The PDK used here is IHP SG13G2 with a modified .lib file: the timing, capacitance and power values were changed, while the .lef, .gds and wire RC files are unchanged. All results below are for the modified .lib, and differ from what the original PDK gives.

**config.mk**
```make
export PLATFORM = ihp-sg13g2
export DESIGN_NAME = trace_issue_buffer
export DESIGN_NICKNAME = d
export VERILOG_FILES = /design/src/rtl/trace_issue_buffer_pkg.sv /design/src/rtl/trace_entry_fifo.sv /design/src/rtl/trace_issue_buffer.sv
export SDC_FILE = /design/constraint.sdc
export NUM_CORES = 1
export LEC_CHECK = 0
export ABC_AREA = 1
export BUFFER_PORTS_ARGS = -buffer_cell sg13g2_buf_2
export CAP_MARGIN = 20
export CORE_AREA = 18 18 242 245
export CTS_BUF_LIST = sg13g2_buf_4
export DETAILED_ROUTE_END_ITERATION = 10
export DIE_AREA = 0 0 260 263
export LIB_FILES = /design/modified/sg13g2_stdcell_typ_1p20V_25C.lib
export PLACE_DENSITY = 0.95
export SYNTH_ARGS = -nofsm -noshare
export SYNTH_HDL_FRONTEND = slang
export SYNTH_SLANG_ARGS = --single-unit
```
**constraint.sdc**
```tcl
create_clock -name clk -period 4.4 [get_ports clk]
set_input_delay 0.22 -clock clk [delete_from_list [all_inputs] [get_ports clk]]
set_output_delay 0.22 -clock clk [all_outputs]
set_load 0.03 [all_outputs]
```
**src/rtl/trace_issue_buffer_pkg.sv**
```systemverilog
// Shared trace-entry types and widths used by the parser, issue buffer and request queue.
package trace_issue_buffer_pkg;

  localparam int unsigned AddrWidth = 33;
  localparam int unsigned TimeWidth = 32;

  typedef enum logic [1:0] {
    OpRead    = 2'd0,
    OpWrite   = 2'd1,
    OpIfetch  = 2'd2,
    OpIllegal = 2'd3
  } trace_op_t;

  typedef struct packed {
    logic [TimeWidth-1:0] cpu_time;
    trace_op_t            opcode;
    logic [AddrWidth-1:0] address;
  } trace_entry_t;

  typedef enum logic [1:0] {
    StEmpty,
    StHold,
    StIssue,
    StDone
  } tib_state_t;

endpackage

```
**src/rtl/trace_entry_fifo.sv**
```systemverilog
// Depth-entry circular FIFO of trace entries with registered pointers and occupancy count.
module trace_entry_fifo
  import trace_issue_buffer_pkg::*;
#(
  parameter int unsigned Depth = 4
) (
  input  logic                     clk,
  input  logic                     rst_n,
  input  logic                     push_i,
  input  trace_entry_t             entry_i,
  input  logic                     pop_i,
  output trace_entry_t             head_o,
  output logic [$clog2(Depth):0]   count_o,
  output logic                     full_o,
  output logic                     empty_o
);

  localparam int unsigned PtrW = $clog2(Depth);

  trace_entry_t    mem_q [Depth];
  logic [PtrW-1:0] wr_ptr_q, wr_ptr_d;
  logic [PtrW-1:0] rd_ptr_q, rd_ptr_d;
  logic [PtrW:0]   count_q, count_d;
  logic            do_push, do_pop;

  assign full_o  = (count_q == (PtrW + 1)'(Depth));
  assign empty_o = (count_q == '0);
  assign count_o = count_q;
  assign head_o  = mem_q[rd_ptr_q];

  // Guard against overflow/underflow; pointers wrap naturally since Depth is a power of two.
  always_comb begin
    do_push  = push_i && !full_o;
    do_pop   = pop_i && !empty_o;
    wr_ptr_d = do_push ? wr_ptr_q + PtrW'(1) : wr_ptr_q;
    rd_ptr_d = do_pop ? rd_ptr_q + PtrW'(1) : rd_ptr_q;
    count_d  = count_q;
    unique case ({do_push, do_pop})
      2'b10:   count_d = count_q + (PtrW + 1)'(1);
      2'b01:   count_d = count_q - (PtrW + 1)'(1);
      default: count_d = count_q;
    endcase
  end

  // Pointer and occupancy state, cleared by synchronous reset.
  always_ff @(posedge clk) begin
    if (!rst_n) begin
      wr_ptr_q <= '0;
      rd_ptr_q <= '0;
      count_q  <= '0;
    end else begin
      wr_ptr_q <= wr_ptr_d;
      rd_ptr_q <= rd_ptr_d;
      count_q  <= count_d;
    end
  end

  // Entry storage; contents need no reset because count gates visibility.
  always_ff @(posedge clk) begin
    if (do_push) begin
      mem_q[wr_ptr_q] <= entry_i;
    end
  end

endmodule

```
**src/rtl/trace_issue_buffer.sv**
```systemverilog
// Buffers decoded trace entries and releases each once simulation time reaches its CPU time.
module trace_issue_buffer
  import trace_issue_buffer_pkg::*;
#(
  parameter int unsigned ADDRESS_WIDTH = AddrWidth,
  parameter int unsigned TIME_WIDTH    = TimeWidth,
  parameter int unsigned DEPTH         = 4,
  parameter int unsigned STALL_WIDTH   = 32
) (
  input  logic                      clk,
  input  logic                      rst_n,
  input  logic                      in_valid,
  output logic                      in_ready,
  input  logic [TIME_WIDTH-1:0]     in_time,
  input  logic [1:0]                in_opcode,
  input  logic [ADDRESS_WIDTH-1:0]  in_address,
  input  logic                      in_last,
  input  logic [TIME_WIDTH-1:0]     sim_time,
  input  logic                      queue_empty,
  input  logic                      out_ready,
  output logic                      out_valid,
  output logic [TIME_WIDTH-1:0]     out_time,
  output logic [1:0]                out_opcode,
  output logic [ADDRESS_WIDTH-1:0]  out_address,
  input  logic                      skip_en,
  output logic                      time_skip_valid,
  output logic [TIME_WIDTH-1:0]     time_skip_value,
  output logic [$clog2(DEPTH):0]    count,
  output logic                      done,
  output logic                      err_order,
  output logic                      err_opcode,
  output logic [STALL_WIDTH-1:0]    stall_cycles
);

  localparam int unsigned CntW = $clog2(DEPTH) + 1;

  trace_entry_t           in_entry, head;
  logic                   fifo_full, fifo_empty;
  logic [CntW-1:0]        fifo_count;
  logic                   accept, illegal, push, pop, head_due, empty_next;
  logic [TIME_WIDTH-1:0]  head_time;

  logic                   last_seen_q, last_seen_d;
  logic                   err_order_q, err_order_d;
  logic                   err_opcode_q, err_opcode_d;
  logic [TIME_WIDTH-1:0]  prev_time_q, prev_time_d;
  logic [STALL_WIDTH-1:0] stall_q, stall_d;
  tib_state_t             state_q, state_d;

  trace_entry_fifo #(
    .Depth (DEPTH)
  ) u_fifo (
    .clk     (clk),
    .rst_n   (rst_n),
    .push_i  (push),
    .entry_i (in_entry),
    .pop_i   (pop),
    .head_o  (head),
    .count_o (fifo_count),
    .full_o  (fifo_full),
    .empty_o (fifo_empty)
  );

  // Handshake, due check and skip hint; in_ready depends on registered state only.
  always_comb begin
    in_ready          = !fifo_full && !last_seen_q;
    accept            = in_valid && in_ready;
    illegal           = (in_opcode == OpIllegal);
    // Illegal beats complete the handshake but are dropped here.
    push              = accept && !illegal;
    in_entry.cpu_time = TimeWidth'(in_time);
    in_entry.opcode   = trace_op_t'(in_opcode);
    in_entry.address  = AddrWidth'(in_address);
    head_time         = TIME_WIDTH'(head.cpu_time);
    head_due          = !fifo_empty && (head_time <= sim_time);
    out_valid         = head_due;
    pop               = head_due && out_ready;
    out_time          = head_time;
    out_opcode        = head.opcode;
    out_address       = ADDRESS_WIDTH'(head.address);
    time_skip_valid   = skip_en && !fifo_empty && queue_empty && (head_time > sim_time);
    time_skip_value   = head_time;
    count             = fifo_count;
    done              = (state_q == StDone);
    err_order         = err_order_q;
    err_opcode        = err_opcode_q;
    stall_cycles      = stall_q;
  end

  // Sticky flags, last-line tracking, order reference time and saturating stall counter.
  always_comb begin
    last_seen_d  = last_seen_q || (accept && in_last);
    err_order_d  = err_order_q || (accept && (in_time < prev_time_q));
    err_opcode_d = err_opcode_q || (accept && illegal);
    prev_time_d  = accept ? in_time : prev_time_q;
    stall_d      = stall_q;
    if (out_valid && !out_ready && (stall_q != '1)) begin
      stall_d = stall_q + STALL_WIDTH'(1);
    end
  end

  // Next-state; Hold/Issue is a registered snapshot, the live issue decision is out_valid.
  always_comb begin
    empty_next = ((fifo_count == '0) && !push) ||
                 ((fifo_count == CntW'(1)) && pop && !push);
    state_d    = state_q;
    if (state_q != StDone) begin
      if (empty_next) begin
        state_d = last_seen_d ? StDone : StEmpty;
      end else if (head_due && !pop) begin
        state_d = StIssue;
      end else begin
        state_d = StHold;
      end
    end
  end

  // Control state registers with synchronous active-low reset.
  always_ff @(posedge clk) begin
    if (!rst_n) begin
      last_seen_q  <= 1'b0;
      err_order_q  <= 1'b0;
      err_opcode_q <= 1'b0;
      prev_time_q  <= '0;
      stall_q      <= '0;
      state_q      <= StEmpty;
    end else begin
      last_seen_q  <= last_seen_d;
      err_order_q  <= err_order_d;
      err_opcode_q <= err_opcode_d;
      prev_time_q  <= prev_time_d;
      stall_q      <= stall_d;
      state_q      <= state_d;
    end
  end

endmodule

```
**ihp-sg13g2_excerpts/config.mk**
```make
# Excerpt of ihp-sg13g2/config.mk
# The design's config.mk overrides what is set with ?=.
export DONT_USE_CELLS += \
sg13g2_lgcp_1 \
sg13g2_sighold \
sg13g2_slgcp_1 \
sg13g2_dfrbp_2
export IO_PLACER_V ?= Metal2
export IO_PLACER_H ?= Metal3
export MIN_ROUTING_LAYER    ?= Metal2
export MAX_ROUTING_LAYER    ?= Metal5
```
**ihp-sg13g2_excerpts/tech.lef**
```lef
# Excerpt of ihp-sg13g2/lef/sg13g2_tech.lef
LAYER Metal2
  TYPE ROUTING ;
  DIRECTION VERTICAL ;
  PITCH 0.48 ;
  WIDTH 0.20 ;
END Metal2
LAYER Metal3
  TYPE ROUTING ;
  DIRECTION HORIZONTAL ;
  PITCH 0.42 ;
  WIDTH 0.20 ;
END Metal3
LAYER Metal4
  TYPE ROUTING ;
  DIRECTION VERTICAL ;
  PITCH 0.48 ;
  WIDTH 0.20 ;
END Metal4
LAYER Metal5
  TYPE ROUTING ;
  DIRECTION HORIZONTAL ;
  PITCH 0.42 ;
  WIDTH 0.20 ;
END Metal5
# Excerpt of ihp-sg13g2/lef/sg13g2_stdcell.lef
SITE CoreSite
  CLASS CORE ;
  SIZE 0.48 BY 3.78 ;
END CoreSite
```
**ihp-sg13g2_excerpts/setRC.tcl**
```tcl
# Excerpt of ihp-sg13g2/setRC.tcl
# kohm/um and pF/um, for estimates until the routed wires are extracted.
set_layer_rc -layer Metal2 -resistance 2.53519E-03 -capacitance 1.69121E-04
set_layer_rc -layer Metal3 -resistance 1.54329E-03 -capacitance 1.82832E-04
set_layer_rc -layer Metal4 -resistance 6.31424E-04 -capacitance 1.66454E-04
set_layer_rc -layer Metal5 -resistance 6.84051E-04 -capacitance 8.57431E-05
set_wire_rc -signal -resistance 2.07259E-03 -capacitance 1.73072E-04
set_wire_rc -clock -resistance 2.48603E-03 -capacitance 1.44812E-04
```
**ihp-sg13g2_excerpts/modified/cells.lib**
```liberty
/* modified .lib (not the original values) */
/* Excerpt of the modified library that the flow read. It holds, for a selection of cell families,
   the type with the most total area after synthesis of the first run. Some cells of the worst setup
   path after synthesis of the first run are included. Delay tables are given for some arcs of that
   path, cut to the rows and columns near its slews and loads. The other tables are samples, cut to
   their first index points. Other cells, attributes and tables are omitted. */
/* /design/modified/sg13g2_stdcell_typ_1p20V_25C.lib (modified) */
library (sg13g2_stdcell_typ_1p20V_25C) {
  delay_model : table_lookup;
  capacitive_load_unit (1,pf);
  leakage_power_unit : "1pW";
  time_unit : "1ns";
  voltage_unit : "1V";
  input_threshold_pct_fall : 50;
  input_threshold_pct_rise : 50;
  nom_voltage : 1.2;
  output_threshold_pct_fall : 50;
  output_threshold_pct_rise : 50;
  slew_lower_threshold_pct_fall : 20;
  slew_lower_threshold_pct_rise : 20;
  slew_upper_threshold_pct_fall : 80;
  slew_upper_threshold_pct_rise : 80;
  power_lut_template (POWER_7x7ds1) {
    variable_1 : input_transition_time;
    variable_2 : total_output_net_capacitance;
  }
  lu_table_template (TIMING_DELAY_7x7ds1) {
    variable_1 : input_net_transition;
    variable_2 : total_output_net_capacitance;
  }
  power_lut_template (passive_POWER_7x1ds1) {
    variable_1 : input_transition_time;
  }
  cell (sg13g2_a21oi_1) {
    area : 9.072;
    cell_leakage_power : 121.346;
    pin (Y) {
      direction : "output";
      function : "!((A1*A2)+B1)";
      max_capacitance : 0.3;
      timing () {
        related_pin : "A1";
        timing_sense : negative_unate;
        timing_type : combinational;
        cell_rise (TIMING_DELAY_7x7ds1) {
          index_1 ("0.0186, 0.0966");
          index_2 ("0.001, 0.0234, 0.039");
          values ( \
            "0.0516012, 0.196573, 0.29561", \
            "0.0799126, 0.232278, 0.331781" \
          );
        }
      }
    }
    pin (A1) {
      direction : "input";
      capacitance : 0.0029235;
      rise_capacitance : 0.00289634;
      fall_capacitance : 0.00295066;
    }
    pin (A2) {
      direction : "input";
      capacitance : 0.00295801;
      rise_capacitance : 0.00300295;
      fall_capacitance : 0.00291307;
    }
    pin (B1) {
      direction : "input";
      capacitance : 0.00279194;
      rise_capacitance : 0.00286034;
      fall_capacitance : 0.00272356;
    }
  }
  cell (sg13g2_and2_1) {
    area : 9.072;
    cell_leakage_power : 93.5748;
    pin (X) {
      direction : "output";
      function : "(A*B)";
      max_capacitance : 0.3;
      timing () {
        related_pin : "A";
        timing_sense : positive_unate;
        timing_type : combinational;
        cell_rise (TIMING_DELAY_7x7ds1) {
          index_1 ("0.0186, 0.0966");
          index_2 ("0.001, 0.0234");
          values ( \
            "0.0696124, 0.141836", \
            "0.103412, 0.176657" \
          );
        }
      }
    }
    pin (A) {
      direction : "input";
      capacitance : 0.00203405;
      rise_capacitance : 0.0020355;
      fall_capacitance : 0.00203259;
    }
    pin (B) {
      direction : "input";
      capacitance : 0.0020289;
      rise_capacitance : 0.0020716;
      fall_capacitance : 0.00198619;
    }
  }
  cell (sg13g2_buf_1) {
    area : 7.2576;
    cell_leakage_power : 135.69;
    pin (X) {
      direction : "output";
      function : "A";
      max_capacitance : 0.3;
    }
    pin (A) {
      direction : "input";
      capacitance : 0.00239919;
      rise_capacitance : 0.00243029;
      fall_capacitance : 0.00236809;
    }
  }
  cell (sg13g2_buf_2) {
    area : 9.072;
    pin (X) {
      direction : "output";
      function : "A";
      max_capacitance : 0.6;
      timing () {
        related_pin : "A";
        timing_sense : positive_unate;
        timing_type : combinational;
        cell_fall (TIMING_DELAY_7x7ds1) {
          index_1 ("0.0186, 0.0966");
          index_2 ("0.001, 0.0468");
          values ( \
            "0.0555534, 0.111537", \
            "0.0885691, 0.145736" \
          );
        }
      }
    }
    pin (A) {
      direction : "input";
      capacitance : 0.00277642;
      rise_capacitance : 0.00282278;
      fall_capacitance : 0.00273005;
    }
  }
  cell (sg13g2_dfrbpq_1) {
    area : 48.9888;
    cell_leakage_power : 525.831;
    pin (Q) {
      direction : "output";
      function : "IQ";
      max_capacitance : 0.3;
      timing () {
        related_pin : "CLK";
        timing_sense : non_unate;
        timing_type : rising_edge;
        cell_rise (TIMING_DELAY_7x7ds1) {
          index_1 ("0.0186, 0.0966");
          index_2 ("0.0234, 0.039, 0.0648");
          values ( \
            "0.248143, 0.296657, 0.377151", \
            "0.290866, 0.33951, 0.419604" \
          );
        }
      }
    }
    pin (CLK) {
      direction : "input";
      capacitance : 0.00307434;
      rise_capacitance : 0.00329598;
      fall_capacitance : 0.00281577;
      internal_power () {
        rise_power (passive_POWER_7x1ds1) {
          index_1 ("0.0186, 0.0966");
          values ( \
            "0.0143608, 0.0138587" \
          );
        }
      }
    }
    pin (D) {
      direction : "input";
      capacitance : 0.00157578;
      rise_capacitance : 0.00156458;
      fall_capacitance : 0.00158699;
    }
    pin (RESET_B) {
      direction : "input";
      capacitance : 0.00564619;
      rise_capacitance : 0.00565721;
      fall_capacitance : 0.005637;
    }
    ff (IQ,IQN) {
      clear : "RESET_B'";
      clocked_on : "CLK";
      next_state : "D";
    }
  }
  cell (sg13g2_inv_1) {
    area : 5.4432;
    cell_leakage_power : 42.2121;
    pin (Y) {
      direction : "output";
      function : "!(A)";
      max_capacitance : 0.3;
      timing () {
        related_pin : "A";
        timing_sense : negative_unate;
        timing_type : combinational;
        cell_rise (TIMING_DELAY_7x7ds1) {
          index_1 ("0.0186, 0.0966, 0.174");
          index_2 ("0.001, 0.0234, 0.039");
          values ( \
            "0.020976, 0.0865948, 0.1307", \
            "0.0406301, 0.129927, 0.175789", \
            "0.0504485, 0.164251, 0.215462" \
          );
        }
      }
    }
    pin (A) {
      direction : "input";
      capacitance : 0.00237998;
      rise_capacitance : 0.00242294;
      fall_capacitance : 0.00233704;
    }
  }
  cell (sg13g2_mux2_1) {
    area : 18.144;
    cell_leakage_power : 206.925;
    pin (X) {
      direction : "output";
      function : "(!S*A0)+(S*A1)";
      max_capacitance : 0.3;
      timing () {
        related_pin : "A0";
        timing_sense : positive_unate;
        timing_type : combinational;
        cell_rise (TIMING_DELAY_7x7ds1) {
          index_1 ("0.0186, 0.0966, 0.174");
          index_2 ("0.001, 0.0234");
          values ( \
            "0.0668757, 0.126655", \
            "0.0969375, 0.156998", \
            "0.117394, 0.178211" \
          );
        }
      }
    }
    pin (A0) {
      direction : "input";
      capacitance : 0.00225225;
      rise_capacitance : 0.00228664;
      fall_capacitance : 0.00221784;
    }
    pin (A1) {
      direction : "input";
      capacitance : 0.00233653;
      rise_capacitance : 0.00237079;
      fall_capacitance : 0.00230228;
    }
    pin (S) {
      direction : "input";
      capacitance : 0.00409075;
      rise_capacitance : 0.00412824;
      fall_capacitance : 0.00405326;
    }
  }
  cell (sg13g2_nand2_1) {
    area : 7.2576;
    cell_leakage_power : 56.8719;
    pin (Y) {
      direction : "output";
      function : "!(A*B)";
      max_capacitance : 0.3;
      timing () {
        related_pin : "A";
        timing_sense : negative_unate;
        timing_type : combinational;
        cell_fall (TIMING_DELAY_7x7ds1) {
          index_1 ("0.0186, 0.0966");
          index_2 ("0.001, 0.0234, 0.039");
          values ( \
            "0.0331642, 0.136556, 0.206671", \
            "0.0582243, 0.182159, 0.253195" \
          );
        }
      }
      internal_power () {
        related_pin : "B";
        rise_power (POWER_7x7ds1) {
          index_1 ("0.0186, 0.0966, 0.174");
          index_2 ("0.001, 0.0234, 0.039");
          values ( \
            "0.00166879, 0.00179501, 0.0017739", \
            "0.00153828, 0.00167855, 0.001683", \
            "0.00163781, 0.0016258, 0.00165754" \
          );
        }
      }
    }
    pin (A) {
      direction : "input";
      capacitance : 0.00297251;
      rise_capacitance : 0.00301547;
      fall_capacitance : 0.00292955;
    }
    pin (B) {
      direction : "input";
      capacitance : 0.00306746;
      rise_capacitance : 0.00318891;
      fall_capacitance : 0.00294601;
    }
  }
  cell (sg13g2_nand2_2) {
    area : 10.8864;
    pin (Y) {
      direction : "output";
      function : "!(A*B)";
      max_capacitance : 0.6;
      timing () {
        related_pin : "B";
        timing_sense : negative_unate;
        timing_type : combinational;
        cell_fall (TIMING_DELAY_7x7ds1) {
          index_1 ("0.0966, 0.174, 0.3294");
          index_2 ("0.001, 0.0468, 0.078");
          values ( \
            "0.063091, 0.187168, 0.261097", \
            "0.0777989, 0.221873, 0.299152", \
            "0.0961815, 0.278851, 0.365406" \
          );
        }
      }
    }
    pin (A) {
      direction : "input";
      capacitance : 0.00575937;
      rise_capacitance : 0.00585475;
      fall_capacitance : 0.005664;
    }
    pin (B) {
      direction : "input";
      capacitance : 0.00588452;
      rise_capacitance : 0.00613088;
      fall_capacitance : 0.00563817;
    }
  }
  cell (sg13g2_nor2_1) {
    area : 7.2576;
    cell_leakage_power : 106.142;
    pin (Y) {
      direction : "output";
      function : "!(A+B)";
      max_capacitance : 0.3;
    }
    pin (A) {
      direction : "input";
      capacitance : 0.00288865;
      rise_capacitance : 0.00286157;
      fall_capacitance : 0.00291572;
    }
    pin (B) {
      direction : "input";
      capacitance : 0.00277311;
      rise_capacitance : 0.00284313;
      fall_capacitance : 0.00270307;
    }
  }
  cell (sg13g2_nor3_2) {
    area : 16.3296;
    pin (Y) {
      direction : "output";
      function : "!(A+B+C)";
      max_capacitance : 0.6;
      timing () {
        related_pin : "C";
        timing_sense : negative_unate;
        timing_type : combinational;
        cell_rise (TIMING_DELAY_7x7ds1) {
          index_1 ("0.0186, 0.0966, 0.174, 0.3294");
          index_2 ("0.001, 0.0468");
          values ( \
            "0.0509277, 0.278879", \
            "0.0764801, 0.311123", \
            "0.0921702, 0.344793", \
            "0.113727, 0.410089" \
          );
        }
      }
    }
    pin (A) {
      direction : "input";
      capacitance : 0.00547171;
      rise_capacitance : 0.00540921;
      fall_capacitance : 0.0055342;
    }
    pin (B) {
      direction : "input";
      capacitance : 0.00546421;
      rise_capacitance : 0.00546264;
      fall_capacitance : 0.00546577;
    }
    pin (C) {
      direction : "input";
      capacitance : 0.00529326;
      rise_capacitance : 0.00545599;
      fall_capacitance : 0.00513051;
    }
  }
  cell (sg13g2_o21ai_1) {
    area : 9.072;
    cell_leakage_power : 84.8488;
    pin (Y) {
      direction : "output";
      function : "!((A1+A2)*B1)";
      max_capacitance : 0.3;
      timing () {
        related_pin : "A1";
        timing_sense : negative_unate;
        timing_type : combinational;
        cell_rise (TIMING_DELAY_7x7ds1) {
          index_1 ("0.0186, 0.0966");
          index_2 ("0.001, 0.0234, 0.039");
          values ( \
            "0.0909044, 0.304133, 0.450138", \
            "0.129674, 0.348204, 0.494594" \
          );
        }
      }
      internal_power () {
        related_pin : "B1";
        rise_power (POWER_7x7ds1) {
          index_1 ("0.0186, 0.0966, 0.174");
          index_2 ("0.001, 0.0234");
          values ( \
            "0.0012083, 0.00157471", \
            "0.00109887, 0.00140631", \
            "0.00120466, 0.00130311" \
          );
        }
      }
    }
    pin (A1) {
      direction : "input";
      capacitance : 0.0030344;
      rise_capacitance : 0.00311776;
      fall_capacitance : 0.00295103;
    }
    pin (A2) {
      direction : "input";
      capacitance : 0.00300654;
      rise_capacitance : 0.00317479;
      fall_capacitance : 0.00283829;
    }
    pin (B1) {
      direction : "input";
      capacitance : 0.00288867;
      rise_capacitance : 0.00296966;
      fall_capacitance : 0.00280768;
    }
  }
  cell (sg13g2_or2_1) {
    area : 9.072;
    cell_leakage_power : 119.491;
    pin (X) {
      direction : "output";
      function : "(A+B)";
      max_capacitance : 0.3;
      timing () {
        related_pin : "A";
        timing_sense : positive_unate;
        timing_type : combinational;
        cell_rise (TIMING_DELAY_7x7ds1) {
          index_1 ("0.0186, 0.0966");
          index_2 ("0.001, 0.0234");
          values ( \
            "0.0529847, 0.115001", \
            "0.0879186, 0.150426" \
          );
        }
      }
    }
    pin (A) {
      direction : "input";
      capacitance : 0.001975;
      rise_capacitance : 0.00196744;
      fall_capacitance : 0.00198255;
    }
    pin (B) {
      direction : "input";
      capacitance : 0.0018377;
      rise_capacitance : 0.00187917;
      fall_capacitance : 0.00179622;
    }
  }
  cell (sg13g2_tiehi) {
    area : 7.2576;
    cell_leakage_power : 47.6142;
    pin (L_HI) {
      direction : "output";
      function : "1";
    }
  }
  cell (sg13g2_xnor2_1) {
    area : 14.5152;
    cell_leakage_power : 132.442;
    pin (Y) {
      direction : "output";
      function : "!(A^B)";
      max_capacitance : 0.3;
      timing () {
        related_pin : "A";
        timing_sense : non_unate;
        timing_type : combinational;
        cell_rise (TIMING_DELAY_7x7ds1) {
          index_1 ("0.0186, 0.0966, 0.174");
          index_2 ("0.001, 0.0234");
          values ( \
            "0.0516763, 0.177094", \
            "0.0778409, 0.207654", \
            "0.0940948, 0.234049" \
          );
        }
      }
    }
    pin (A) {
      direction : "input";
      capacitance : 0.00618397;
      rise_capacitance : 0.00622048;
      fall_capacitance : 0.00614746;
    }
    pin (B) {
      direction : "input";
      capacitance : 0.00559714;
      rise_capacitance : 0.00562057;
      fall_capacitance : 0.00557371;
    }
  }
}
```
The following results are with the modified .lib, not the original.
# [The excerpt's cells in the synthesized netlist of the first run]
[synth_cell_usage] cell="dfrbpq_1" count=346 area_um2=16950.1
[synth_cell_usage] cell="nand2_1" count=488 area_um2=3541.7
[synth_cell_usage] cell="o21ai_1" count=317 area_um2=2875.8
[synth_cell_usage] cell="a21oi_1" count=226 area_um2=2050.3
[synth_cell_usage] cell="inv_1" count=219 area_um2=1192.1
[synth_cell_usage] cell="buf_1" count=163 area_um2=1183.0
[synth_cell_usage] cell="nor2_1" count=107 area_um2=776.6
[synth_cell_usage] cell="xnor2_1" count=27 area_um2=391.9
[synth_cell_usage] cell="nor3_2" count=12 area_um2=196.0
[synth_cell_usage] cell="buf_2" count=16 area_um2=145.2
[synth_cell_usage] cell="and2_1" count=7 area_um2=63.5
[synth_cell_usage] cell="nand2_2" count=4 area_um2=43.5
[synth_cell_usage] cell="mux2_1" count=1 area_um2=18.1
[synth_cell_usage] cell="or2_1" count=1 area_um2=9.1
[synth_cell_usage] cell="tiehi" count=1 area_um2=7.3
[synth_cell_usage] cell="other types (17)" count=219 area_um2=2260.2
[synth_cell_usage] cell="total" count=2154 area_um2=31704.3

# [Worst setup path after synthesis of the first run, arc by arc]
# OpenSTA, ideal clock, no wires.
[synth_launch] path_type="register to register" launch_clock_arrival_ns=0.0000
[synth_path_arcs] cell="dfrbpq_1" arc="CLK -> Q" edge_in_out="rise -> rise" input_slew_ns=0.0000 load_pF=0.0418 arc_delay_ns=0.2951 out_arrival_ns=0.2951
[synth_path_arcs] cell="nand2_2" arc="B -> Y" edge_in_out="rise -> fall" input_slew_ns=0.1979 load_pF=0.0136 arc_delay_ns=0.1221 out_arrival_ns=0.4171
[synth_path_arcs] cell="nor3_2" arc="C -> Y" edge_in_out="fall -> rise" input_slew_ns=0.0884 load_pF=0.0086 arc_delay_ns=0.1127 out_arrival_ns=0.5298
[synth_path_arcs] cell="nand4_1" arc="A -> Y" edge_in_out="rise -> fall" input_slew_ns=0.1095 load_pF=0.0107 arc_delay_ns=0.1849 out_arrival_ns=0.7147
[synth_path_arcs] cell="nor3_2" arc="C -> Y" edge_in_out="fall -> rise" input_slew_ns=0.1856 load_pF=0.0086 arc_delay_ns=0.1363 out_arrival_ns=0.8510
[synth_path_arcs] cell="nand4_1" arc="A -> Y" edge_in_out="rise -> fall" input_slew_ns=0.1247 load_pF=0.0107 arc_delay_ns=0.1903 out_arrival_ns=1.0412
[synth_path_arcs] cell="nor3_2" arc="C -> Y" edge_in_out="fall -> rise" input_slew_ns=0.1835 load_pF=0.0086 arc_delay_ns=0.1359 out_arrival_ns=1.1772
[synth_path_arcs] cell="nand4_1" arc="A -> Y" edge_in_out="rise -> fall" input_slew_ns=0.1244 load_pF=0.0107 arc_delay_ns=0.1902 out_arrival_ns=1.3673
[synth_path_arcs] cell="nor3_2" arc="C -> Y" edge_in_out="fall -> rise" input_slew_ns=0.1856 load_pF=0.0145 arc_delay_ns=0.1690 out_arrival_ns=1.5364
[synth_path_arcs] cell="nand4_1" arc="A -> Y" edge_in_out="rise -> fall" input_slew_ns=0.1612 load_pF=0.0130 arc_delay_ns=0.2259 out_arrival_ns=1.7623
[synth_path_arcs] cell="nor3_2" arc="C -> Y" edge_in_out="fall -> rise" input_slew_ns=0.2129 load_pF=0.0086 arc_delay_ns=0.1414 out_arrival_ns=1.9036
[synth_path_arcs] cell="nand4_1" arc="A -> Y" edge_in_out="rise -> fall" input_slew_ns=0.1287 load_pF=0.0027 arc_delay_ns=0.1164 out_arrival_ns=2.0200
[synth_path_arcs] cell="buf_2" arc="A -> X" edge_in_out="fall -> fall" input_slew_ns=0.0938 load_pF=0.0254 arc_delay_ns=0.1178 out_arrival_ns=2.1378
[synth_path_arcs] cell="nand2_2" arc="A -> Y" edge_in_out="fall -> rise" input_slew_ns=0.0479 load_pF=0.0153 arc_delay_ns=0.0560 out_arrival_ns=2.1938
[synth_path_arcs] cell="buf_4" arc="A -> X" edge_in_out="rise -> rise" input_slew_ns=0.0541 load_pF=0.0328 arc_delay_ns=0.1055 out_arrival_ns=2.2994
[synth_path_arcs] cell="nand2_1" arc="A -> Y" edge_in_out="rise -> fall" input_slew_ns=0.0459 load_pF=0.0030 arc_delay_ns=0.0516 out_arrival_ns=2.3509
[synth_path_arcs] cell="a21oi_1" arc="A1 -> Y" edge_in_out="fall -> rise" input_slew_ns=0.0583 load_pF=0.0016 arc_delay_ns=0.0698 out_arrival_ns=2.4207
[synth_capture] arrival_time_ns=2.4207 t_required_ns=4.2570 slack_ns=1.8363

The following results are with the modified .lib, not the original.
==> results.ini, run 1 <==
[run_status]
outcome=complete, but fails checks
violations=max-fanout violations

[power_and_ir_drop]
finalPower_mw=11.4
power_density_nw_per_um2=302
total_leakage_power_nw=883
ir_drop_uv=6400

[die]
num_rows=59
start_util_pct=63.6
pin_count=246
die_h_microns=263
taps=0
dieArea_sq_um=68400
die_x_microns=260
core-area_sq_um=49900

[synthesis]
ys_seq_area_share_pct=53.5
yosys-top-cells-area=dfrbpq_1, nand2_1, o21ai_1
synthDominantCellAreaShare_pct=53.5
synth.largest_area_cell=dfrbpq_1
syn-cell-area_sq_um=31700
synth_ff_type=dfrbpq_1
syn_avg_cell_area_sq_um=14.7
ys_ff_latch=346
yosysUniqueCellTypes=32
ys_warn_count=1
synthCells=2154

[timing]
period_share_pct=89.4
drv_fanout=1
slew_viol_final=0
finalSetupViolCount=0
fmax_mhz=254
rsz0062_at_grt=no
worst_slack_ns=0.466
worst_pin_slew_ns=0.534
relSlewSlack_pct=78.7
fin_tns_setup_ns=0
hold_viol_final=0
fin_skew_ns=0.0140
layout_min_cycle_time_ns=3.93

[clock_network]
htreeDepth=4
postCtsSetupBuffers=0
cts_tree=done
clockBufferDepth=3
cts_made_buffers=76
clkSinkCount=346
clkLatencyLatePin_ns=0.38
root_buffer=buf_4
path_clk_slew_ns=0.05

[detailed_routing]
antenna_left=0
routed-wl-metal4_microns=4370
drc_errors=0
via_per_inst=5.82
routed-wl-metal3_microns=28600
num_vias=16600
totalWireLength_microns=68200
firstDrtPassIters=6
wl_per_cell_microns=23.9
drtIter0Drc=1126
wirelength_metal2_microns=35100

[critical_path]
cp_data_arrival_time_ns=4.18
path_buf_inv=12
cp_common_cell=buf_1
critPathMaxStageDelay_ns=0.26
cp-end-kind=flip-flop
rrSetupSlack_ns=0.47
cp-start-kind=flip-flop
cpMaxStageDelayCell=nor3_2
critical-path-top-delay-family=buffers and inverters
path_class=reg -> reg
path_max_fanout=8
required_ns=4.65

[placement]
place.detailed.hpwl_microns=53800
port_buffers=245
gp_congestion=0.562
place_ws_ns=0.544

[finish]
fillers=2092
drive_gt1_share_pct=13.1
syn_to_final_growth_pct=19.3
mostFrequentLayoutCells=nand2_1, dfrbpq_1, tiehi, o21ai_1, buf_2
final_common_cell=nand2_1
nets=2922
antenna_cells=0

[global_route]
grtUsageTotal_pct=12.8
antenna_found_initial=0
grt_max_degree=17
grt_pass1_vias=16100
grt_pass1_wl_microns=106000
grt_overflow=0

[job]
max_cap_viol_count=0

[hold_path]
hold_class=in -> reg

metal layers:
layer | global-route usage (%) | share of wire [%]
Metal5 | 0 | 0.062
Metal4 | 0.547 | 6.4
Metal3 | 19.3 | 42
Metal2 | 33.0 | 52
synthesized netlist by cell type, drive strengths merged, types with 2 or more instances:
cell    instances
nand3b          2
nand4          13
nand2b         11
inv           221
nand2         492
xor2            3
a21oi         226
a22oi          62
nand3          60
xnor2          27
o21ai         317
buf           190
and2            7
nor2          108
nor2b          23
nor3           31
a221oi          3
dfrbpq        346
nor4            6
report_power, final:
part / switching (mW) / internal (mW)
Clock: 0.825 / 0.602
Sequential: 0.338 / 7.19
Combinational: 1.77 / 0.712
Total: 2.93 / 8.50
sequential cells by signal, summed over array words and instances (netlist names), named ones only:
| register | count |
|---|---|
| state_q | 2 |
| u_fifo.count_o | 3 |
| u_fifo.rd_ptr_q | 2 |
| stall_cycles | 32 |
| err_opcode | 1 |
| u_fifo.mem_q | 268 |
| prev_time_q | 32 |
| last_seen_q | 1 |
| err_order | 1 |
| u_fifo.wr_ptr_q | 2 |
final cells by class:
class / instances / area (sq um) / area share (%)
sequential: 346 / 17000 / 44.8
clock inverter: 5 / 36.3 / 0.0960
timing repair buffer: 429 / 3570 / 9.43
multi-input combinational: 1396 / 12000 / 31.8
inverter: 221 / 1210 / 3.19
tie: 346 / 2510 / 6.64
clock buffer: 104 / 1510 / 3.99
worst paths after layout:
path                                   end                        start  cells after the start
max reg2reg  stall_cycles[15]$_SDFFE_PN0P_                    flip-flop                     27
min          u_fifo.mem_q[0][38]$_DFFE_PP_                   in_time[3]                      3
min reg2reg    prev_time_q[0]$_SDFFE_PN0P_  prev_time_q[0]$_SDFFE_PN0P_                      2
max          stall_cycles[15]$_SDFFE_PN0P_                    flip-flop                     27
worst register-to-register path: stages (launching register included):
cell and delay [ns]:
dfrbpq_1 0.22, buf_1 0.15, buf_1 0.15, buf_1 0.15, buf_1 0.15, buf_1 0.16
buf_1 0.18, buf_1 0.19, buf_1 0.17, a21oi_1 0.11, a22oi_1 0.20, nand2_1 0.10
o21ai_1 0.11, inv_1 0.07, and3_1 0.11, nand2_1 0.05, nand2_1 0.06, nand2_1 0.04
nand2_1 0.05, nand2_1 0.04, a21oi_1 0.21, nor3_2 0.26, buf_1 0.20, buf_1 0.16
buf_1 0.19, nand3_1 0.19, nand2_1 0.07, nor2b_1 0.05
per-stage QoR:
step | instances | hold WS, ns | area, sq um | util [%]
after floorplan | 2499 | 0.298 | 34200 | -
after global placement | 2737 | 0.310 | 36300 | 72.7
after detailed placement | 2737 | 0.316 | 36300 | 72.7
after CTS | 2846 | 0.0137 | 37800 | 75.8
after global routing | 2847 | 0.0107 | 37800 | 75.8
final | 2847 | 0.0503 | 37800 | 75.8
kinds of logic after synthesis:
logic type / synth area share (%)
and+or+nand+nor: 18.7
AOI/OAI and AO/OA: 17.8
buffers and inverters: 8.56
DFF: 53.5
xor gates and xnor gates: 1.37
muxes: 0.0572
other: 0.0229
timing repair:
action / 4_1_cts / 5_1_grt
hold buffers: 0 / 1
hold endpoints to repair: 0 / 1
resized for setup: 0 / 0
No activity file was read; power rests on OpenSTA's default activity.
==> run 2: changes to the inputs <==
--- a/config.mk
+++ b/config.mk
@@ -8,12 +8,13 @@
 export ABC_AREA = 1
 export BUFFER_PORTS_ARGS = -buffer_cell sg13g2_buf_2
 export CAP_MARGIN = 20
-export CORE_AREA = 18 18 242 245
+export CORE_AREA = 25 25 301 304
 export CTS_BUF_LIST = sg13g2_buf_4
+export CTS_CLUSTER_DIAMETER = 60
 export DETAILED_ROUTE_END_ITERATION = 10
-export DIE_AREA = 0 0 260 263
+export DIE_AREA = 0 0 326 329
 export LIB_FILES = /design/modified/sg13g2_stdcell_typ_1p20V_25C.lib
-export PLACE_DENSITY = 0.95
+export PLACE_DENSITY = 0.7
 export SYNTH_ARGS = -nofsm -noshare
 export SYNTH_HDL_FRONTEND = slang
 export SYNTH_SLANG_ARGS = --single-unit
The following results are with the modified .lib, not the original.
==> run 2 against run 1 <==
Net effect: the run now ends clean; die area increased by 57%; clock-buffer cell count decreased by 40; wire length increased by 1.1%; global-route usage decreased by 4.5 points; sequential power about the same; clock power decreased by 17%; final area decreased by 1.4%; non-clock buffer count decreased by 4; largest cell class unchanged; highest routed layer unchanged.
==> results.ini, run 2 (synthesis results as in run 1) <==
[detailed_routing]
totalWireLength_microns=68900
drtIter0Drc=914
num_vias=15500
firstDrtPassIters=5
antenna_left=0
drc_errors=0
via_per_inst=5.52
wl_per_cell_microns=24.5

[die]
num_rows=73
die_h_microns=329
taps=0
pin_count=246
die_x_microns=326
core-area_sq_um=76000
dieArea_sq_um=107000
start_util_pct=41.7

[critical_path]
cp-start-kind=flip-flop
crit_chain=buf_1, buf_1, buf_1, buf_1, buf_1, buf_1, a21oi_1, a22oi_1, nor2_1, nor3_1, nand2_1, nor4_1, a21oi_1, nor3_2, buf_1, buf_1, buf_1, nand3_1, a21oi_1
path_class=reg -> reg
cp_common_cell=buf_1
cp-end-kind=flip-flop
critPathMaxStageDelay_ns=0.29
cpMaxStageDelayCell=dfrbpq_1
cp_data_arrival_time_ns=3.79
path_max_fanout=8
required_ns=4.64

[global_route]
busiest_layer=Metal2
grtUsageTotal_pct=8.26
grt_pass1_wl_microns=106000
grt_pass1_vias=15700
use_metal2_pct=20.1
antenna_found_initial=0
grt_use_metal4_pct=0.0357
grt_max_degree=9
grt_overflow=0
globalRoutemetal3Util_pct=13.6

[power_and_ir_drop]
power_density_nw_per_um2=299
ir_drop_uv=4610
total_leakage_power_nw=2170

[timing]
fmax_mhz=282
drv_fanout=0
worst_pin_slew_ns=0.597
finalSetupViolCount=0
fin_skew_ns=0.0202
relSlewSlack_pct=76.2
hold_ws_ns=0.0367
slew_viol_final=0
rsz0062_at_grt=no
period_share_pct=80.7
fin_tns_setup_ns=0
layout_min_cycle_time_ns=3.55
hold_viol_final=0

[finish]
nets=2899
final_common_cell=nand2_1
antenna_cells=0
fillers=4535
top_register=u_fifo.mem_q
drive_gt1_share_pct=12.1
syn_to_final_growth_pct=17.6
largest_register_ffs=268
stdcell_area_sq_um=37300
mostFrequentLayoutCells=nand2_1, dfrbpq_1, tiehi, o21ai_1, buf_2

[hold_path]
hold_class=in -> reg

[placement]
port_buffers=245
placedInstanceArea_sq_um=36200
place.detailed.hpwl_microns=56400
gp_congestion=0.543

[clock_network]
cts_tree=done
clkLatencyLatePin_ns=0.40
clkSinkCount=346
cts_resized=0
htreeDepth=3
path_clk_slew_ns=0.05
cts_made_buffers=57
clockBufferDepth=3
root_buffer=buf_4

[run_status]
outcome=completed

[job]
max_cap_viol_count=0

==> run 2: worst paths after layout <==
kind	startpoint	depth (start not counted)	to	slack [ns]
setup / recovery	flip-flop	19	stall_cycles[17]$_SDFFE_PN0P_	0.85
hold reg to reg	u_fifo.mem_q[0][56]$_DFFE_PP_	2	u_fifo.mem_q[0][56]$_DFFE_PP_	0.33
setup reg to reg	flip-flop	19	stall_cycles[17]$_SDFFE_PN0P_	0.85
hold / removal	in_time[10]	3	u_fifo.mem_q[2][45]$_DFFE_PP_	0.04
==> run 2: worst max-delay path: cells and delay by family, from the launching register on <==
kind                   cells  cell delay (ns)
AOI/OAI and AO/OA          4             0.57
buffers and inverters      9             1.54
and+or+nand+nor            6             1.02
DFF                        1             0.29
==> run 2: report_power, final <==
part	total, mW	switching [mW]	internal, mW
clock network	1.19	0.793	0.396
logic	2.45	1.73	0.711
registers	7.50	0.322	7.18
total	11.1	2.85	8.28
==> run 2: stage by stage <==
stage | instances | power, mW | utilization, % | setup WS (ns)
after floorplan | 2499 | 9.19 | - | 1.84
after global placement | 2732 | 9.96 | 47.6 | 1.07
after detailed placement | 2732 | 10.0 | 47.6 | 0.942
after CTS | 2808 | 11.2 | 49.0 | 0.914
after global routing | 2809 | 11.6 | 49.1 | 0.490
final | 2809 | 11.1 | 49.1 | 0.849
==> run 2: final cells by class <==
| cell class | instances | area, sq um | area share, % |
|---|---|---|---|
| tie | 346 | 2510 | 6.73 |
| sequential | 346 | 17000 | 45.5 |
| timing repair buffer | 425 | 3550 | 9.51 |
| clock inverter | 11 | 112 | 0.302 |
| inverter | 221 | 1210 | 3.24 |
| multi-input combinational | 1396 | 12000 | 32.3 |
| clock buffer | 64 | 929 | 2.49 |
==> run 2: routing by layer <==
layer	wire length (microns)	up-vias
Metal5	3	-
Metal4	2170	2
Metal3	31400	337
Metal2	35400	6964
Metal1	-	8212
==> run 2: repair_timing <==
| action | CTS | global route |
|---|---|---|
| hold endpoints to repair | 1 | 1 |
| hold buffers | 1 | 1 |
| setup buffers | 0 | 0 |
==> run 3: changes to the inputs <==
==> constraint.sdc (replaced) <==
create_clock -name clk -period 3.7 [get_ports clk]
set_input_delay 0.185 -clock clk [delete_from_list [all_inputs] [get_ports clk]]
set_output_delay 0.185 -clock clk [all_outputs]
set_load 0.03 [all_outputs]
The following results are with the modified .lib, not the original.
==> run 3 against run 2 <==
Net effect: maximum frequency increased by 5.3%; wire length grew 1.4%; largest cell class unchanged; cell count grew 1.4%.
==> results.ini, run 3 (synthesis results as in run 1) <==
[run_status]
outcome=completed

[timing]
drv_fanout=0
period_share_pct=91.1
hold_ws_ns=0.0257
finalSetupViolCount=0
rsz0062_at_grt=no
hold_viol_final=0
worst_pin_slew_ns=0.370
fmax_mhz=297
relSlewSlack_pct=85.2
slew_viol_final=0
fin_tns_setup_ns=0
fin_skew_ns=0.0267
layout_min_cycle_time_ns=3.37
worst_slack_ns=0.328

[die]
taps=0
core-area_sq_um=76000
pin_count=246
die_h_microns=329
die_x_microns=326
start_util_pct=41.7
num_rows=73
dieArea_sq_um=107000

[finish]
final_common_cell=nand2_1
top_register=u_fifo.mem_q
mostFrequentLayoutCells=nand2_1, dfrbpq_1, tiehi, o21ai_1, buf_2
drive_gt1_share_pct=12.6
multi_input_area_sq_um=12000
largest_register_ffs=268
fillers=4536
regArea_sq_um=17000
syn_to_final_growth_pct=19.2
nets=2924
antenna_cells=0

[critical_path]
path_class=reg -> reg
cp_data_arrival_time_ns=3.61
cp-end-kind=flip-flop
cp-start-kind=flip-flop
path_max_fanout=8
required_ns=3.93

[placement]
gp_congestion=0.551
place_ws_ns=0.342
place.detailed.hpwl_microns=56800
port_buffers=245

[detailed_routing]
totalWireLength_microns=69900
routed-wl-metal3_microns=32700
num_vias=15500
firstDrtPassIters=5
drc_errors=0
wl_per_cell_microns=24.5
via_per_inst=5.46
highest_layer=Metal5
wirelength_metal2_microns=35600
routed-wl-metal4_microns=1660
drtIter0Drc=710
antenna_left=0

[power_and_ir_drop]
switching_power_mw=3.42
power.share.sequential_pct=66.7
power_density_nw_per_um2=354
total_leakage_power_nw=2150
p_clk_share_pct=11.4
combPwrFrac_pct=21.8
finalPower_mw=13.4
ir_drop_uv=9000
intPower_mw=9.95
swShare_pct=25.6

[global_route]
grt_max_degree=9
antenna_found_initial=0
grt_pass1_vias=15800
grt_overflow=0
grt_pass1_wl_microns=106000
grtUsageTotal_pct=8.27

[clock_network]
path_clk_slew_ns=0.05
cts_tree=done
clockBufferDepth=3
clkSinkCount=346
htreeDepth=3
cts_made_buffers=60
clkLatencyLatePin_ns=0.40
root_buffer=buf_4

[job]
max_cap_viol_count=0

[hold_path]
hold_class=in -> reg

[run 3: changes by cell type in the layout (fill, tap and decap cells not counted)]
cell           before  now
dlygate4sd3_1       2   15
buf_4              64   74
buf_1             178  185
inv_4               6   12
buf_2             245  247
a21oi_1           226  225
a21oi_2             0    1
[run 3: stage by stage]
step / utilization (%) / instance area [sq um] / instances
after floorplan: - / 34200 / 2499
after global placement: 47.7 / 36300 / 2740
after detailed placement: 47.7 / 36300 / 2740
after CTS: 49.5 / 37600 / 2837
after global routing: 49.7 / 37800 / 2847
final: 49.7 / 37800 / 2847
[run 3: metal layers]
metal   GRT usage (%)  vias up
Metal1              -     8269
Metal5              0        -
Metal2           19.7     7000
Metal3           13.9      260
Metal4         0.0357        2
[run 3: layout make-up]
cell class              instances  share of cell area [%]
clock inverters                17                   0.471
multi-input cells            1396                    31.9
inverters                     221                    3.19
flip-flops and latches        346                    44.9
tie cells                     346                    6.64
repair buffers                447                    10.1
clock buffers                  74                    2.84
[run 3: path summary, 6_finish.rpt]
check | startpoint | end | slack [ns] | cells after the start
worst max register to register | flip-flop | stall_cycles[19]$_SDFFE_PN0P_ | 0.33 | 18
worst max-delay path | flip-flop | stall_cycles[19]$_SDFFE_PN0P_ | 0.33 | 18
worst min-delay path | in_time[2] | u_fifo.mem_q[0][37]$_DFFE_PP_ | 0.03 | 3
worst min register to register | u_fifo.mem_q[0][56]$_DFFE_PP_ | u_fifo.mem_q[0][56]$_DFFE_PP_ | 0.33 | 2
[run 3: timing repair]
item                                   4_1_cts  5_1_grt
setup endpoints to repair                    0       11
hold buffers                                 6        9
gates resized for setup                      0        1
endpoints found under the hold margin        8       10
setup buffers                                0        1
[run 3: power groups by stage]
| stage | combinational, mW | sequential, mW | clock (mW) |
|---|---|---|---|
| after detailed placement | 2.91 | 9.02 | 0 |
| after global routing | 3.27 | 8.99 | 1.71 |
| after CTS | 2.93 | 8.92 | 1.56 |
| after floorplan | 2.01 | 8.91 | 0 |
| after global placement | 2.85 | 8.98 | 0 |
| final | 2.92 | 8.92 | 1.53 |
[run 3: worst max-delay path, cell delays in order, from the launching register on]
cell and delay, ns:
dfrbpq_1 0.23, buf_1 0.16, buf_1 0.17, buf_1 0.16
buf_1 0.16, buf_1 0.17, buf_1 0.17, a21oi_1 0.10
a22oi_1 0.19, nor2_1 0.09, nor3_1 0.18, nand2_1 0.19
nor4_1 0.23, a21oi_2 0.13, nor3_2 0.22, buf_1 0.19
buf_1 0.18, nand3_1 0.14, a21oi_1 0.12
